`config.mk`:
```
export PLATFORM = ihp-sg13g2
export DESIGN_NAME = seven_seg_scanner
export DESIGN_NICKNAME = d
export VERILOG_FILES = /design/src/rtl/seven_seg_scanner.sv
export SDC_FILE = /design/constraint.sdc
export NUM_CORES = 1
export LEC_CHECK = 0
export BUFFER_PORTS_ARGS = -buffer_cell sg13g2_buf_2
export CORE_MARGIN = 20
export CORE_UTILIZATION = 30
export CTS_CLUSTER_DIAMETER = 60
export CTS_CLUSTER_SIZE = 7
export DETAILED_ROUTE_END_ITERATION = 8
export PLACE_DENSITY_LB_ADDON = 0.2
export SLEW_MARGIN = 15
export SYNTH_ARGS = -nofsm -noshare
export SYNTH_HDL_FRONTEND = slang
export SYNTH_SLANG_ARGS = --single-unit
```
`constraint.sdc`:
```
create_clock -name CLK -period 1.51 [get_ports CLK]
set_clock_uncertainty 0.05 [all_clocks]
set_input_delay 0.302 -clock CLK [delete_from_list [all_inputs] [get_ports CLK]]
set_output_delay 0.302 -clock CLK [all_outputs]
set_load 0.02 [all_outputs]
```
`src/rtl/seven_seg_scanner.sv`:
```
// seven_seg_scanner
// Display stage for a 4-digit BCD counter. It time-multiplexes the four digits
// onto a common-anode 4-digit 7-segment display, with these features:
//   - All four digits are snapshotted once per scan frame, so a count never
//     tears across digits.
//   - Every digit slot opens with an all-anodes-off blanking gap, which
//     prevents ghosting.
//   - BCD values are decoded to active-low segments.
//   - Codes A..F show a dash.
// Optional feature (compile-time macro): LEADING_ZERO_BLANK_EN
//   When defined, leading zero digits (thousands, hundreds, tens) are blanked.
//   The ones digit is always shown.

module seven_seg_scanner #(
  parameter int SCAN_DIV  = 50000,
  parameter int BLANK_CYC = 16
) (
  input  logic       CLK,
  input  logic       RESET,
  input  logic [3:0] CNT1,
  input  logic [3:0] CNT2,
  input  logic [3:0] CNT3,
  input  logic [3:0] CNT4,
  output logic [3:0] AN,
  output logic [6:0] SEG,
  output logic       DP,
  output logic       FRAME
);

  localparam int              DIV_W     = $clog2(SCAN_DIV);
  localparam logic [DIV_W-1:0] DIV_LAST  = DIV_W'(SCAN_DIV - 1);
  localparam logic [DIV_W-1:0] BLANK_VAL = DIV_W'(BLANK_CYC);

  localparam logic [6:0] SEG_OFF  = 7'h7F;
  localparam logic [3:0] AN_OFF   = 4'b1111;

  // Two phases inside every digit slot
  typedef enum logic {
    PH_BLANK = 1'b0,
    PH_DRIVE = 1'b1
  } phase_t;

  logic [DIV_W-1:0] div;
  logic [1:0]       idx;
  logic             first_cycle;
  logic [3:0][3:0]  shadow;

  logic             div_wrap;
  logic             frame_take;
  phase_t           phase;
  logic [3:0]       cur_digit;
  logic             lz_blank;
  logic [3:0]       next_an;
  logic [6:0]       next_seg;

  // BCD to active-low {g,f,e,d,c,b,a}; non-decimal codes show a dash
  function automatic logic [6:0] bcd_to_seg(input logic [3:0] d);
    logic [6:0] s;
    case (d)
      4'd0:    s = 7'h40;
      4'd1:    s = 7'h79;
      4'd2:    s = 7'h24;
      4'd3:    s = 7'h30;
      4'd4:    s = 7'h19;
      4'd5:    s = 7'h12;
      4'd6:    s = 7'h02;
      4'd7:    s = 7'h78;
      4'd8:    s = 7'h00;
      4'd9:    s = 7'h10;
      default: s = 7'h3F;
    endcase
    return s;
  endfunction

  assign div_wrap   = (div == DIV_LAST);
  assign frame_take = first_cycle | (div_wrap & (idx == 2'd3));

  // Slot prescaler and digit index; first_cycle forces a snapshot right after reset
  always_ff @(posedge CLK or posedge RESET) begin
    if (RESET) begin
      div         <= '0;
      idx         <= 2'd0;
      first_cycle <= 1'b1;
    end else begin
      first_cycle <= 1'b0;
      if (div_wrap) begin
        div <= '0;
        idx <= idx + 2'd1;
      end else begin
        div <= div + DIV_W'(1);
      end
    end
  end

  // Shadow copy of all four digits, refreshed only at frame boundaries
  always_ff @(posedge CLK or posedge RESET) begin
    if (RESET) begin
      shadow <= '0;
    end else if (frame_take) begin
      shadow <= {CNT4, CNT3, CNT2, CNT1};
    end
  end

  assign cur_digit = shadow[idx];

`ifdef LEADING_ZERO_BLANK_EN
  // A digit is a leading zero when it and every higher digit are zero
  always_comb begin
    lz_blank = 1'b0;
    case (idx)
      2'd3:    lz_blank = (shadow[3] == 4'd0);
      2'd2:    lz_blank = (shadow[3] == 4'd0) && (shadow[2] == 4'd0);
      2'd1:    lz_blank = (shadow[3] == 4'd0) && (shadow[2] == 4'd0) &&
                          (shadow[1] == 4'd0);
      default: lz_blank = 1'b0;
    endcase
  end
`else
  assign lz_blank = 1'b0;
`endif

  // Next anode/segment pattern from the current slot phase and digit
  always_comb begin
    next_an  = AN_OFF;
    next_seg = SEG_OFF;
    phase    = (div < BLANK_VAL) ? PH_BLANK : PH_DRIVE;
    if (phase == PH_DRIVE) begin
      next_an       = AN_OFF;
      next_an[idx]  = 1'b0;
      next_seg      = lz_blank ? SEG_OFF : bcd_to_seg(cur_digit);
    end
  end

  // Registered display outputs; reset turns everything off immediately
  always_ff @(posedge CLK or posedge RESET) begin
    if (RESET) begin
      AN    <= AN_OFF;
      SEG   <= SEG_OFF;
      FRAME <= 1'b0;
    end else begin
      AN    <= next_an;
      SEG   <= next_seg;
      FRAME <= frame_take;
    end
  end

  assign DP = 1'b1;

endmodule

```
==> impl_metrics.prom, run 1 <==
# TYPE chip_impl_metric gauge
chip_impl_metric{name="clock_latency_on_the_worst_skew_pair",unit="ns"} 0.23
chip_impl_metric{name="critical_path.max_stage_delay",unit="ns"} 0.38
chip_impl_metric{name="post-route-min-period",unit="ns"} 1.34
chip_impl_metric{name="postCtsResizedCells",unit=""} 0
chip_impl_info{name="synth_largest_area_cell",value="dfrbpq_1"} 1
chip_impl_metric{name="finalHoldViolCount",unit=""} 0
chip_impl_metric{name="post_layout_nonfiller_instances",unit=""} 231
chip_impl_metric{name="worstMarginPinSlew",unit="ns"} 0.274
chip_impl_metric{name="grt_start_max_net_pins",unit=""} 9
chip_impl_info{name="top_usage_layer",value="Metal2"} 1
chip_impl_metric{name="ctsLongestPathBuffers",unit=""} 2
chip_impl_metric{name="leak_pwr",unit="nW"} 514
chip_impl_metric{name="power",unit="W"} 0.00241
chip_impl_metric{name="dp.cells",unit=""} 221
chip_impl_metric{name="die-height",unit="um"} 152
chip_impl_metric{name="yosys_register_bits",unit=""} 47
chip_impl_metric{name="grt_util_metal2",unit=""} 0.0831
chip_impl_metric{name="setup_tns",unit="ns"} 0
chip_impl_metric{name="total_non_filler_cell_area_in_the_finished_layout",unit="um^2"} 4290
chip_impl_metric{name="finish.net_count",unit=""} 250
chip_impl_metric{name="detail-route-antenna-nets",unit=""} 0
chip_impl_metric{name="fanout_violations",unit=""} 0
chip_impl_metric{name="grt_first_pass_wirelength",unit="um"} 9000
chip_impl_info{name="rsz0062_at_grt",value="no"} 1
chip_impl_metric{name="cp.required",unit="ns"} 1.58
chip_impl_info{name="synth.area.top_cells",value="dfrbpq_1 61%, mux2_1 8.1%, xnor2_1 4.2%"} 1
chip_impl_metric{name="post_synth_instance_area",unit="um^2"} 3790
chip_impl_metric{name="synth.yosys.seq_area_share",unit=""} 0.607
chip_impl_info{name="critical_path.slowest_cell",value="mux4_1"} 1
chip_impl_metric{name="vdd_ir_drop_max",unit="mV"} 4.81
chip_impl_info{name="min_path_type",value="in -> reg"} 1
chip_impl_metric{name="setup_violations",unit=""} 0
chip_impl_metric{name="numCtsBuffers",unit=""} 9
chip_impl_metric{name="area_growth_syn_to_layout",unit="%"} 13.2
chip_impl_metric{name="timing.fmax",unit="MHz"} 746
chip_impl_metric{name="yosysTopAreaCellShare",unit=""} 0.607
chip_impl_info{name="path_cells",value="mux4_1 -> or2_1 -> o21ai_1 -> mux2_1 -> nor2b_1"} 1
chip_impl_metric{name="power.density_cell_area",unit="nW/um^2"} 563
chip_impl_info{name="worst-setup-path-type",value="reg -> reg"} 1
chip_impl_metric{name="dr.first_iter.drc_count",unit=""} 45
chip_impl_metric{name="grt_pass1_vias",unit=""} 1473
chip_impl_metric{name="synthCells",unit=""} 179
chip_impl_metric{name="critical_path_arrival",unit="ns"} 1.41
chip_impl_metric{name="dpl_cell_area",unit="um^2"} 4150
chip_impl_metric{name="total_grt_usage",unit=""} 0.0352
chip_impl_metric{name="fraction_of_layout_instances_using_a_drive_strength_above_1",unit=""} 0.195
chip_impl_metric{name="max_cap_violations",unit=""} 0
chip_impl_metric{name="antenna_found_initial",unit=""} 0
chip_impl_info{name="tritoncts",value="built"} 1
chip_impl_metric{name="cts.clk_slew.worst_paths",unit="ns"} 0.04
chip_impl_metric{name="cts_setup_buffers",unit=""} 0
chip_impl_metric{name="number_of_library_cell_types_mapped_by_synthesis",unit=""} 27
chip_impl_metric{name="drc_errors",unit=""} 0
chip_impl_info{name="ctsRootBufferMaster",value="buf_4"} 1
chip_impl_metric{name="crit_share_post_route",unit=""} 0.888
chip_impl_metric{name="post_synth.cell_area_avg",unit="um^2"} 21.2
chip_impl_metric{name="globalRoutemetal3Util",unit=""} 0.0600
chip_impl_metric{name="maxSlewViolCount",unit=""} 0
chip_impl_metric{name="io_buffers",unit=""} 29
chip_impl_metric{name="rows",unit=""} 29
chip_impl_info{name="critical_path.startpoint_type",value="flip-flop"} 1
chip_impl_metric{name="critPathMaxFanout",unit=""} 8
chip_impl_metric{name="drt-total-wl",unit="um"} 5570
chip_impl_metric{name="initial_utilization",unit=""} 0.309
chip_impl_metric{name="post_cts_hold_buffer_count",unit=""} 0
chip_impl_metric{name="antennaDiodeCount",unit=""} 0
chip_impl_info{name="outcome",value="complete, no violations"} 1
chip_impl_info{name="layout.cells.most_common_list",value="47 x dfrbpq_1, 33 x buf_2, 21 x inv_1"} 1
chip_impl_metric{name="floorplan.io_pins",unit=""} 31
chip_impl_metric{name="clock_sink_count",unit=""} 47
chip_impl_metric{name="wl_per_cell",unit="um"} 24.1
chip_impl_metric{name="grt_remaining_overflow",unit=""} 0
chip_impl_info{name="layout_commonest_cell",value="dfrbpq_1"} 1
chip_impl_metric{name="finalWeightedCongestion",unit=""} 0.499
chip_impl_metric{name="fp.coreArea",unit="um^2"} 12300
chip_impl_metric{name="die_area",unit="um^2"} 23200
chip_impl_metric{name="dr_total_vias",unit=""} 1331
chip_impl_metric{name="yosys_synthesis_warning_count",unit=""} 1
chip_impl_metric{name="worst_slew_margin_rel",unit=""} 0.891
chip_impl_info{name="crit_path_end_kind",value="flip-flop"} 1
chip_impl_metric{name="chipWidth",unit="um"} 152
chip_impl_metric{name="detail_route.first_pass.iterations",unit=""} 4
chip_impl_metric{name="htree_num_levels",unit=""} 3
chip_impl_metric{name="grt_util_metal4",unit=""} 0
chip_impl_metric{name="num_tap_cells",unit=""} 0
chip_impl_metric{name="place_hpwl",unit="um"} 4190
chip_impl_metric{name="vias_per_cell",unit=""} 5.76
report_power, final:
| part | internal (W) | switching, W |
|---|---|---|
| Sequential | 0.00173 | 0.0000169 |
| Combinational | 0.0000897 | 0.0000918 |
| Clock | 0.000221 | 0.000262 |
| Total | 0.00204 | 0.000371 |
flip-flops by register name, summed over array words and instances, names as in the netlist:
signal and count:
AN 4, idx 2, FRAME 1, SEG 7
shadow 16, div 16, first_cycle 1
cells in the mapped netlist:
cell type / instances
a21oi_1: 6
a21oi_2: 1
a221oi_1: 1
a22oi_1: 1
and2_1: 3
and3_1: 2
buf_1: 6
buf_4: 1
dfrbpq_1: 47
inv_1: 20
mux2_1: 17
mux4_1: 4
nand2_1: 12
nand2b_1: 1
nand3_1: 5
nand4_1: 4
nor2_1: 11
nor2b_1: 3
nor3_1: 6
nor4_1: 2
nor4_2: 1
o21ai_1: 4
or2_1: 2
or4_1: 1
tiehi: 1
xnor2_1: 11
xor2_1: 6
critical path: cells and delay by family (launching register included):
| family | cells | cell delay (ns) |
|---|---|---|
| multiplexers | 2 | 0.49 |
| flip-flops | 1 | 0.35 |
| AND/OR/NAND/NOR | 2 | 0.22 |
| AO/OA/AOI/OAI | 1 | 0.11 |
per-layer routing:
metal   wire (um)  part of all wire
Metal4         18            0.0032
Metal2       2840              0.51
Metal3       2690              0.48
Metal5         14            0.0025
worst paths after layout:
path / to / from / slack (ns) / depth (start not counted)
setup / recovery: SEG[3] / idx[0] / 0.17 / 5
hold / removal: shadow[6] / CNT2[2] / 0.21 / 2
setup reg to reg: SEG[3] / idx[0] / 0.17 / 5
hold reg to reg: div[10] / div[10] / 0.25 / 1
max in group asynchronous: SEG[5] / RESET / 0.72 / 4
min in group asynchronous: div[2] / RESET / 0.31 / 2
cells by family (layout without fill, tap and decap cells):
family / Yosys count / in the layout / synth area share
AND/OR/NAND/NOR: 53 / 53 / 0.125
flip-flops: 47 / 47 / 0.607
buffers and inverters: 27 / 78 / 0.0440
multiplexers: 21 / 21 / 0.122
XOR/XNOR: 17 / 17 / 0.0651
AO/OA/AOI/OAI: 13 / 13 / 0.0345
other: 1 / 2 / 0.00191
through the flow:
step,hold WS (ns),util,worst slack (ns)
after CTS,0.198,0.350,0.152
final,0.207,0.350,0.169
after floorplan,0.216,-,0.0835
after global routing,0.181,0.350,0.0644
after global placement,0.236,0.339,0.181
after detailed placement,0.235,0.339,0.165
area by class of cell:
class,count,area (um^2)
tie,2,14.5
clock buffer,9,131
timing repair buffer,48,415
multi-input combinational,104,1310
fill,798,7970
clock inverter,1,5.44
inverter,20,109
sequential,47,2300
No activity file was read; power rests on OpenSTA's default activity.
==> run 2: changes to the inputs <==
--- a/config.mk
+++ b/config.mk
@@ -7,11 +7,12 @@
 export LEC_CHECK = 0
 export BUFFER_PORTS_ARGS = -buffer_cell sg13g2_buf_2
 export CORE_MARGIN = 20
-export CORE_UTILIZATION = 30
+export CORE_UTILIZATION = 51
 export CTS_CLUSTER_DIAMETER = 60
 export CTS_CLUSTER_SIZE = 7
 export DETAILED_ROUTE_END_ITERATION = 8
 export PLACE_DENSITY_LB_ADDON = 0.2
+export REMOVE_ABC_BUFFERS = 1
 export SLEW_MARGIN = 15
 export SYNTH_ARGS = -nofsm -noshare
 export SYNTH_HDL_FRONTEND = slang
==> run 2 against run 1 <==
Compared with the run above: sequential power is essentially flat; via count grew 3.2%; worst setup slack lost 0.033 ns; sequential cell count is the same; clock power shrank 3%; first-iteration DRC count grew 24%; sequential share of layout area grew 0.30 points; final area shrank 0.55%; final cell count shrank 0.87%; critical path depth grew 1; count of clock-buffer cells in the layout is the same; non-clock buffer count shrank 2; critical endpoint is now shadow[15].
==> impl_metrics.prom, run 2 (synthesis results as in run 1) <==
# TYPE chip_impl_metric gauge
chip_impl_info{name="layout_top_registers",value="div (16), shadow (16), SEG (7)"} 1
chip_impl_metric{name="dp.cells",unit=""} 219
chip_impl_metric{name="setup_tns",unit="ns"} 0
chip_impl_metric{name="maxSlewViolCount",unit=""} 0
chip_impl_metric{name="clock_latency_on_the_worst_skew_pair",unit="ns"} 0.23
chip_impl_metric{name="detail_route.first_pass.iterations",unit=""} 4
chip_impl_metric{name="grt_first_pass_wirelength",unit="um"} 8520
chip_impl_metric{name="metal4WireLength",unit="um"} 64
chip_impl_metric{name="finish.net_count",unit=""} 248
chip_impl_metric{name="max_cap_violations",unit=""} 0
chip_impl_metric{name="numCtsBuffers",unit=""} 9
chip_impl_metric{name="grt_remaining_overflow",unit=""} 0
chip_impl_metric{name="clock_sink_count",unit=""} 47
chip_impl_metric{name="die_area",unit="um^2"} 15900
chip_impl_info{name="rsz0062_at_grt",value="no"} 1
chip_impl_info{name="layout.cells.most_common_list",value="47 x dfrbpq_1, 32 x buf_2, 21 x inv_1"} 1
chip_impl_metric{name="antenna_found_initial",unit=""} 0
chip_impl_metric{name="grt_pass1_vias",unit=""} 1401
chip_impl_metric{name="setup.reg_to_reg.worst_slack",unit="ns"} 0.14
chip_impl_metric{name="die-height",unit="um"} 126
chip_impl_metric{name="initial_utilization",unit=""} 0.530
chip_impl_metric{name="floorplan.io_pins",unit=""} 31
chip_impl_info{name="crit_path_end_kind",value="flip-flop"} 1
chip_impl_metric{name="crit_share_post_route",unit=""} 0.910
chip_impl_metric{name="chipWidth",unit="um"} 126
chip_impl_metric{name="post_cts_hold_buffer_count",unit=""} 0
chip_impl_metric{name="ctsLongestPathBuffers",unit=""} 2
chip_impl_metric{name="timing.fmax",unit="MHz"} 728
chip_impl_metric{name="post-route-min-period",unit="ns"} 1.37
chip_impl_metric{name="finalWeightedCongestion",unit=""} 0.507
chip_impl_metric{name="antennaDiodeCount",unit=""} 0
chip_impl_metric{name="metal3_wirelength",unit="um"} 2330
chip_impl_metric{name="post_layout_nonfiller_instances",unit=""} 229
chip_impl_metric{name="cts_setup_buffers",unit=""} 0
chip_impl_metric{name="worst_slew_margin_rel",unit=""} 0.893
chip_impl_metric{name="dr_total_vias",unit=""} 1373
chip_impl_metric{name="fp.coreArea",unit="um^2"} 7150
chip_impl_metric{name="cts.clk_slew.worst_paths",unit="ns"} 0.05
chip_impl_metric{name="vdd_ir_drop_max",unit="mV"} 6.65
chip_impl_metric{name="num_tap_cells",unit=""} 0
chip_impl_metric{name="detail-route-antenna-nets",unit=""} 0
chip_impl_metric{name="leak_pwr",unit="nW"} 201
chip_impl_metric{name="wl_per_cell",unit="um"} 23.4
chip_impl_metric{name="io_buffers",unit=""} 29
chip_impl_metric{name="finalHoldViolCount",unit=""} 0
chip_impl_metric{name="place_hpwl",unit="um"} 4240
chip_impl_metric{name="cp.required",unit="ns"} 1.57
chip_impl_metric{name="vias_per_cell",unit=""} 6.00
chip_impl_info{name="outcome",value="complete, no violations"} 1
chip_impl_metric{name="critical_path_arrival",unit="ns"} 1.43
chip_impl_info{name="min_path_type",value="in -> reg"} 1
chip_impl_info{name="layout_commonest_cell",value="dfrbpq_1"} 1
chip_impl_metric{name="power.density_cell_area",unit="nW/um^2"} 563
chip_impl_metric{name="postCtsResizedCells",unit=""} 0
chip_impl_metric{name="power",unit="W"} 0.00240
chip_impl_info{name="tritoncts",value="built"} 1
chip_impl_info{name="top_layer_reached_by_signal_wires",value="Metal4"} 1
chip_impl_metric{name="critPathMaxFanout",unit=""} 8
chip_impl_metric{name="fraction_of_layout_instances_using_a_drive_strength_above_1",unit=""} 0.188
chip_impl_metric{name="place_ws",unit="ns"} 0.182
chip_impl_metric{name="setup_violations",unit=""} 0
chip_impl_metric{name="worstMarginPinSlew",unit="ns"} 0.269
chip_impl_metric{name="rows",unit=""} 22
chip_impl_metric{name="area_growth_syn_to_layout",unit="%"} 12.6
chip_impl_metric{name="post-route-worst-setup-slack",unit="ns"} 0.136
chip_impl_info{name="ctsRootBufferMaster",value="buf_4"} 1
chip_impl_metric{name="grt_start_max_net_pins",unit=""} 9
chip_impl_metric{name="fanout_violations",unit=""} 0
chip_impl_metric{name="drt-total-wl",unit="um"} 5370
chip_impl_metric{name="htree_num_levels",unit=""} 3
chip_impl_info{name="critical_path.startpoint_type",value="flip-flop"} 1
chip_impl_metric{name="drc_errors",unit=""} 0
chip_impl_metric{name="dr.first_iter.drc_count",unit=""} 56
chip_impl_metric{name="postLayoutCoreUtil",unit=""} 0.597
chip_impl_metric{name="wire_length_the_detailed_router_placed_on_metal2",unit="um"} 2980
chip_impl_info{name="worst-setup-path-type",value="reg -> reg"} 1
chip_impl_metric{name="total_grt_usage",unit=""} 0.0492
-- run 2: power breakdown --
group | switching, W | internal [W] | total (W)
Clock | 0.000249 | 0.000221 | 0.000470
Sequential | 0.0000180 | 0.00173 | 0.00175
Combinational | 0.0000922 | 0.0000881 | 0.000180
-- run 2: cell type report --
| cell class | count | area, um^2 |
|---|---|---|
| tie | 2 | 14.5 |
| inverter | 20 | 109 |
| fill | 374 | 2880 |
| sequential | 47 | 2300 |
| clock buffer | 9 | 131 |
| clock inverter | 1 | 5.44 |
| timing repair buffer | 46 | 392 |
| multi-input combinational | 104 | 1310 |
-- run 2: layer usage --
layer,up-vias,track usage
Metal1,739,-
Metal2,612,0.126
Metal4,0,0
Metal5,-,0
Metal3,22,0.0770
-- run 2: path summary, 6_finish.rpt --
kind,from,endpoint,depth (start not counted)
hold / removal,CNT3[0],shadow[8],2
hold reg to reg,div[3],div[3],1
min in group asynchronous,RESET,FRAME,2
setup reg to reg,div[7],shadow[15],6
setup / recovery,div[7],shadow[15],6
max in group asynchronous,RESET,SEG[5],4
-- run 2: metrics by stage --
stage / cell area (um^2) / hold slack (ns)
6_report: 4270 / 0.216
5_1_grt: 4270 / 0.194
4_1_cts: 4270 / 0.206
3_5_place_dp: 4130 / 0.236
3_3_place_gp: 4130 / 0.234
2_1_floorplan: 3740 / 0.216
-- run 2: worst max-delay path, cell delays in order, from the launching register on --
cell,delay [ns]
dfrbpq_1,0.20
nor4_1,0.18
nand2_1,0.12
nor4_2,0.22
a21oi_2,0.15
buf_2,0.17
mux2_1,0.16
==> run 3: changes to the inputs <==
--- a/config.mk
+++ b/config.mk
@@ -12,7 +12,6 @@
 export CTS_CLUSTER_SIZE = 7
 export DETAILED_ROUTE_END_ITERATION = 8
 export PLACE_DENSITY_LB_ADDON = 0.2
-export REMOVE_ABC_BUFFERS = 1
 export SLEW_MARGIN = 15
 export SYNTH_ARGS = -nofsm -noshare
 export SYNTH_HDL_FRONTEND = slang
==> run 3 against run 2 <==
Compared with the run above: sequential share of layout area is 0.092 points lower; non-clock buffer count increased by 1; largest cell class unchanged; wire length grew 6.0%; sequential cell count did not move.
==> impl_metrics.prom, run 3 (synthesis results as in run 1) <==
# TYPE chip_impl_metric gauge
chip_impl_info{name="outcome",value="complete, no violations"} 1
chip_impl_metric{name="drt-total-wl",unit="um"} 5690
chip_impl_metric{name="initial_utilization",unit=""} 0.530
chip_impl_metric{name="worst_slew_margin_rel",unit=""} 0.831
chip_impl_metric{name="post-route-min-period",unit="ns"} 1.34
chip_impl_metric{name="antenna_found_initial",unit=""} 0
chip_impl_metric{name="post_cts_hold_buffer_count",unit=""} 0
chip_impl_info{name="min_path_type",value="in -> reg"} 1
chip_impl_metric{name="antennaDiodeCount",unit=""} 0
chip_impl_info{name="ctsRootBufferMaster",value="buf_4"} 1
chip_impl_metric{name="area_of_the_multi_input_gates",unit="um^2"} 1310
chip_impl_metric{name="cts.clk_slew.worst_paths",unit="ns"} 0.04
chip_impl_metric{name="timing.fmax",unit="MHz"} 744
chip_impl_metric{name="ctsLongestPathBuffers",unit=""} 2
chip_impl_metric{name="finalHoldViolCount",unit=""} 0
chip_impl_info{name="tritoncts",value="built"} 1
chip_impl_metric{name="maxSlewViolCount",unit=""} 0
chip_impl_metric{name="vias_per_cell",unit=""} 5.93
chip_impl_metric{name="setup_tns",unit="ns"} 0
chip_impl_metric{name="num_tap_cells",unit=""} 0
chip_impl_metric{name="dr_total_vias",unit=""} 1365
chip_impl_metric{name="cts_setup_buffers",unit=""} 0
chip_impl_metric{name="rows",unit=""} 22
chip_impl_metric{name="fp.coreArea",unit="um^2"} 7150
chip_impl_metric{name="power.density_cell_area",unit="nW/um^2"} 563
chip_impl_metric{name="clock_sink_count",unit=""} 47
chip_impl_metric{name="place_hpwl",unit="um"} 4420
chip_impl_metric{name="dpl_cell_area",unit="um^2"} 4140
chip_impl_info{name="layout_commonest_cell",value="dfrbpq_1"} 1
chip_impl_metric{name="htree_num_levels",unit=""} 3
chip_impl_metric{name="total_grt_usage",unit=""} 0.0523
chip_impl_metric{name="total_non_filler_cell_area_in_the_finished_layout",unit="um^2"} 4270
chip_impl_metric{name="drc_errors",unit=""} 0
chip_impl_metric{name="critPathMaxFanout",unit=""} 8
chip_impl_metric{name="grt_pass1_vias",unit=""} 1386
chip_impl_metric{name="finish.net_count",unit=""} 249
chip_impl_metric{name="clock_latency_on_the_worst_skew_pair",unit="ns"} 0.23
chip_impl_metric{name="grt_first_pass_wirelength",unit="um"} 9060
chip_impl_metric{name="max_cap_violations",unit=""} 0
chip_impl_metric{name="finalWeightedCongestion",unit=""} 0.505
chip_impl_metric{name="area_growth_syn_to_layout",unit="%"} 12.8
chip_impl_metric{name="wl_per_cell",unit="um"} 24.8
chip_impl_metric{name="grt_start_max_net_pins",unit=""} 9
chip_impl_metric{name="floorplan.io_pins",unit=""} 31
chip_impl_metric{name="place_ws",unit="ns"} 0.161
chip_impl_metric{name="crit_share_post_route",unit=""} 0.891
chip_impl_metric{name="die-height",unit="um"} 126
chip_impl_metric{name="final.fill_count",unit=""} 372
chip_impl_metric{name="leak_pwr",unit="nW"} 201
chip_impl_info{name="crit_path_end_kind",value="flip-flop"} 1
chip_impl_info{name="layout_top_registers",value="div (16), shadow (16), SEG (7)"} 1
chip_impl_info{name="critical_path.startpoint_type",value="flip-flop"} 1
chip_impl_metric{name="fanout_violations",unit=""} 0
chip_impl_metric{name="cp.required",unit="ns"} 1.58
chip_impl_metric{name="postLayoutCoreUtil",unit=""} 0.598
chip_impl_metric{name="critical_path_arrival",unit="ns"} 1.41
chip_impl_metric{name="detail_route.first_pass.iterations",unit=""} 4
chip_impl_metric{name="seqCellArea",unit="um^2"} 2300
chip_impl_metric{name="grt_remaining_overflow",unit=""} 0
chip_impl_metric{name="numCtsBuffers",unit=""} 9
chip_impl_info{name="worst-setup-path-type",value="reg -> reg"} 1
chip_impl_metric{name="detail-route-antenna-nets",unit=""} 0
chip_impl_metric{name="postCtsResizedCells",unit=""} 0
chip_impl_metric{name="io_buffers",unit=""} 29
chip_impl_metric{name="dr.first_iter.drc_count",unit=""} 71
chip_impl_info{name="rsz0062_at_grt",value="no"} 1
chip_impl_metric{name="fraction_of_layout_instances_using_a_drive_strength_above_1",unit=""} 0.187
chip_impl_info{name="layout.cells.most_common_list",value="47 x dfrbpq_1, 32 x buf_2, 21 x inv_1"} 1
chip_impl_metric{name="post-route-worst-setup-slack",unit="ns"} 0.165
chip_impl_metric{name="chipWidth",unit="um"} 126
chip_impl_metric{name="setup_violations",unit=""} 0
chip_impl_metric{name="vdd_ir_drop_max",unit="mV"} 2.78
chip_impl_metric{name="worstMarginPinSlew",unit="ns"} 0.424
chip_impl_metric{name="die_area",unit="um^2"} 15900
==> run 3: cell types whose count changed in the layout (fill, tap and decap cells not counted) <==
cell and change:
buf_1 +1
==> run 3: final timing paths <==
check	startpoint	end	slack [ns]	cells after the start
worst max register to register	idx[0]	SEG[3]	0.17	5
max in group asynchronous	RESET	div[12]	0.68	4
worst max-delay path	idx[0]	SEG[3]	0.17	5
worst min register to register	div[10]	div[10]	0.24	1
worst min-delay path	CNT4[0]	shadow[12]	0.21	2
min in group asynchronous	RESET	shadow[9]	0.35	2
==> run 3: per-stage QoR <==
stage	power (W)	std cells	hold slack, ns
6_report	0.00241	230	0.211
5_1_grt	0.00248	230	0.189
3_3_place_gp	0.00195	220	0.232
4_1_cts	0.00243	230	0.202
2_1_floorplan	0.00189	180	0.216
3_5_place_dp	0.00196	220	0.232
==> run 3: area by class of cell <==
type                            instances  area share
Tie cell                                2     0.00340
Inverter                               20      0.0255
Timing Repair Buffer                   47      0.0934
Multi-Input combinational cell        104       0.307
Clock inverter                          1     0.00127
Clock buffer                            9      0.0306
Sequential cell                        47       0.539
==> run 3: per-layer routing <==
metal   vias up  wire, um  global-route usage
Metal1      743         -                   -
Metal2      592      3150               0.138
Metal3       28      2430              0.0793
Metal4        2       112                   0
Metal5        -         3                   0
==> run 3: worst max-delay path, stage by stage, from the launching register on <==
cell	delay, ns
dfrbpq_1	0.33
mux4_1	0.38
or2_1	0.20
o21ai_1	0.12
mux2_1	0.12
nor2b_1	0.03
==> run 3: power breakdown <==
part           total [W]  switching, W  internal, W
clock network   0.000472      0.000251     0.000221
registers        0.00175     0.0000186      0.00173
logic           0.000184     0.0000952    0.0000889
total            0.00241      0.000365      0.00204
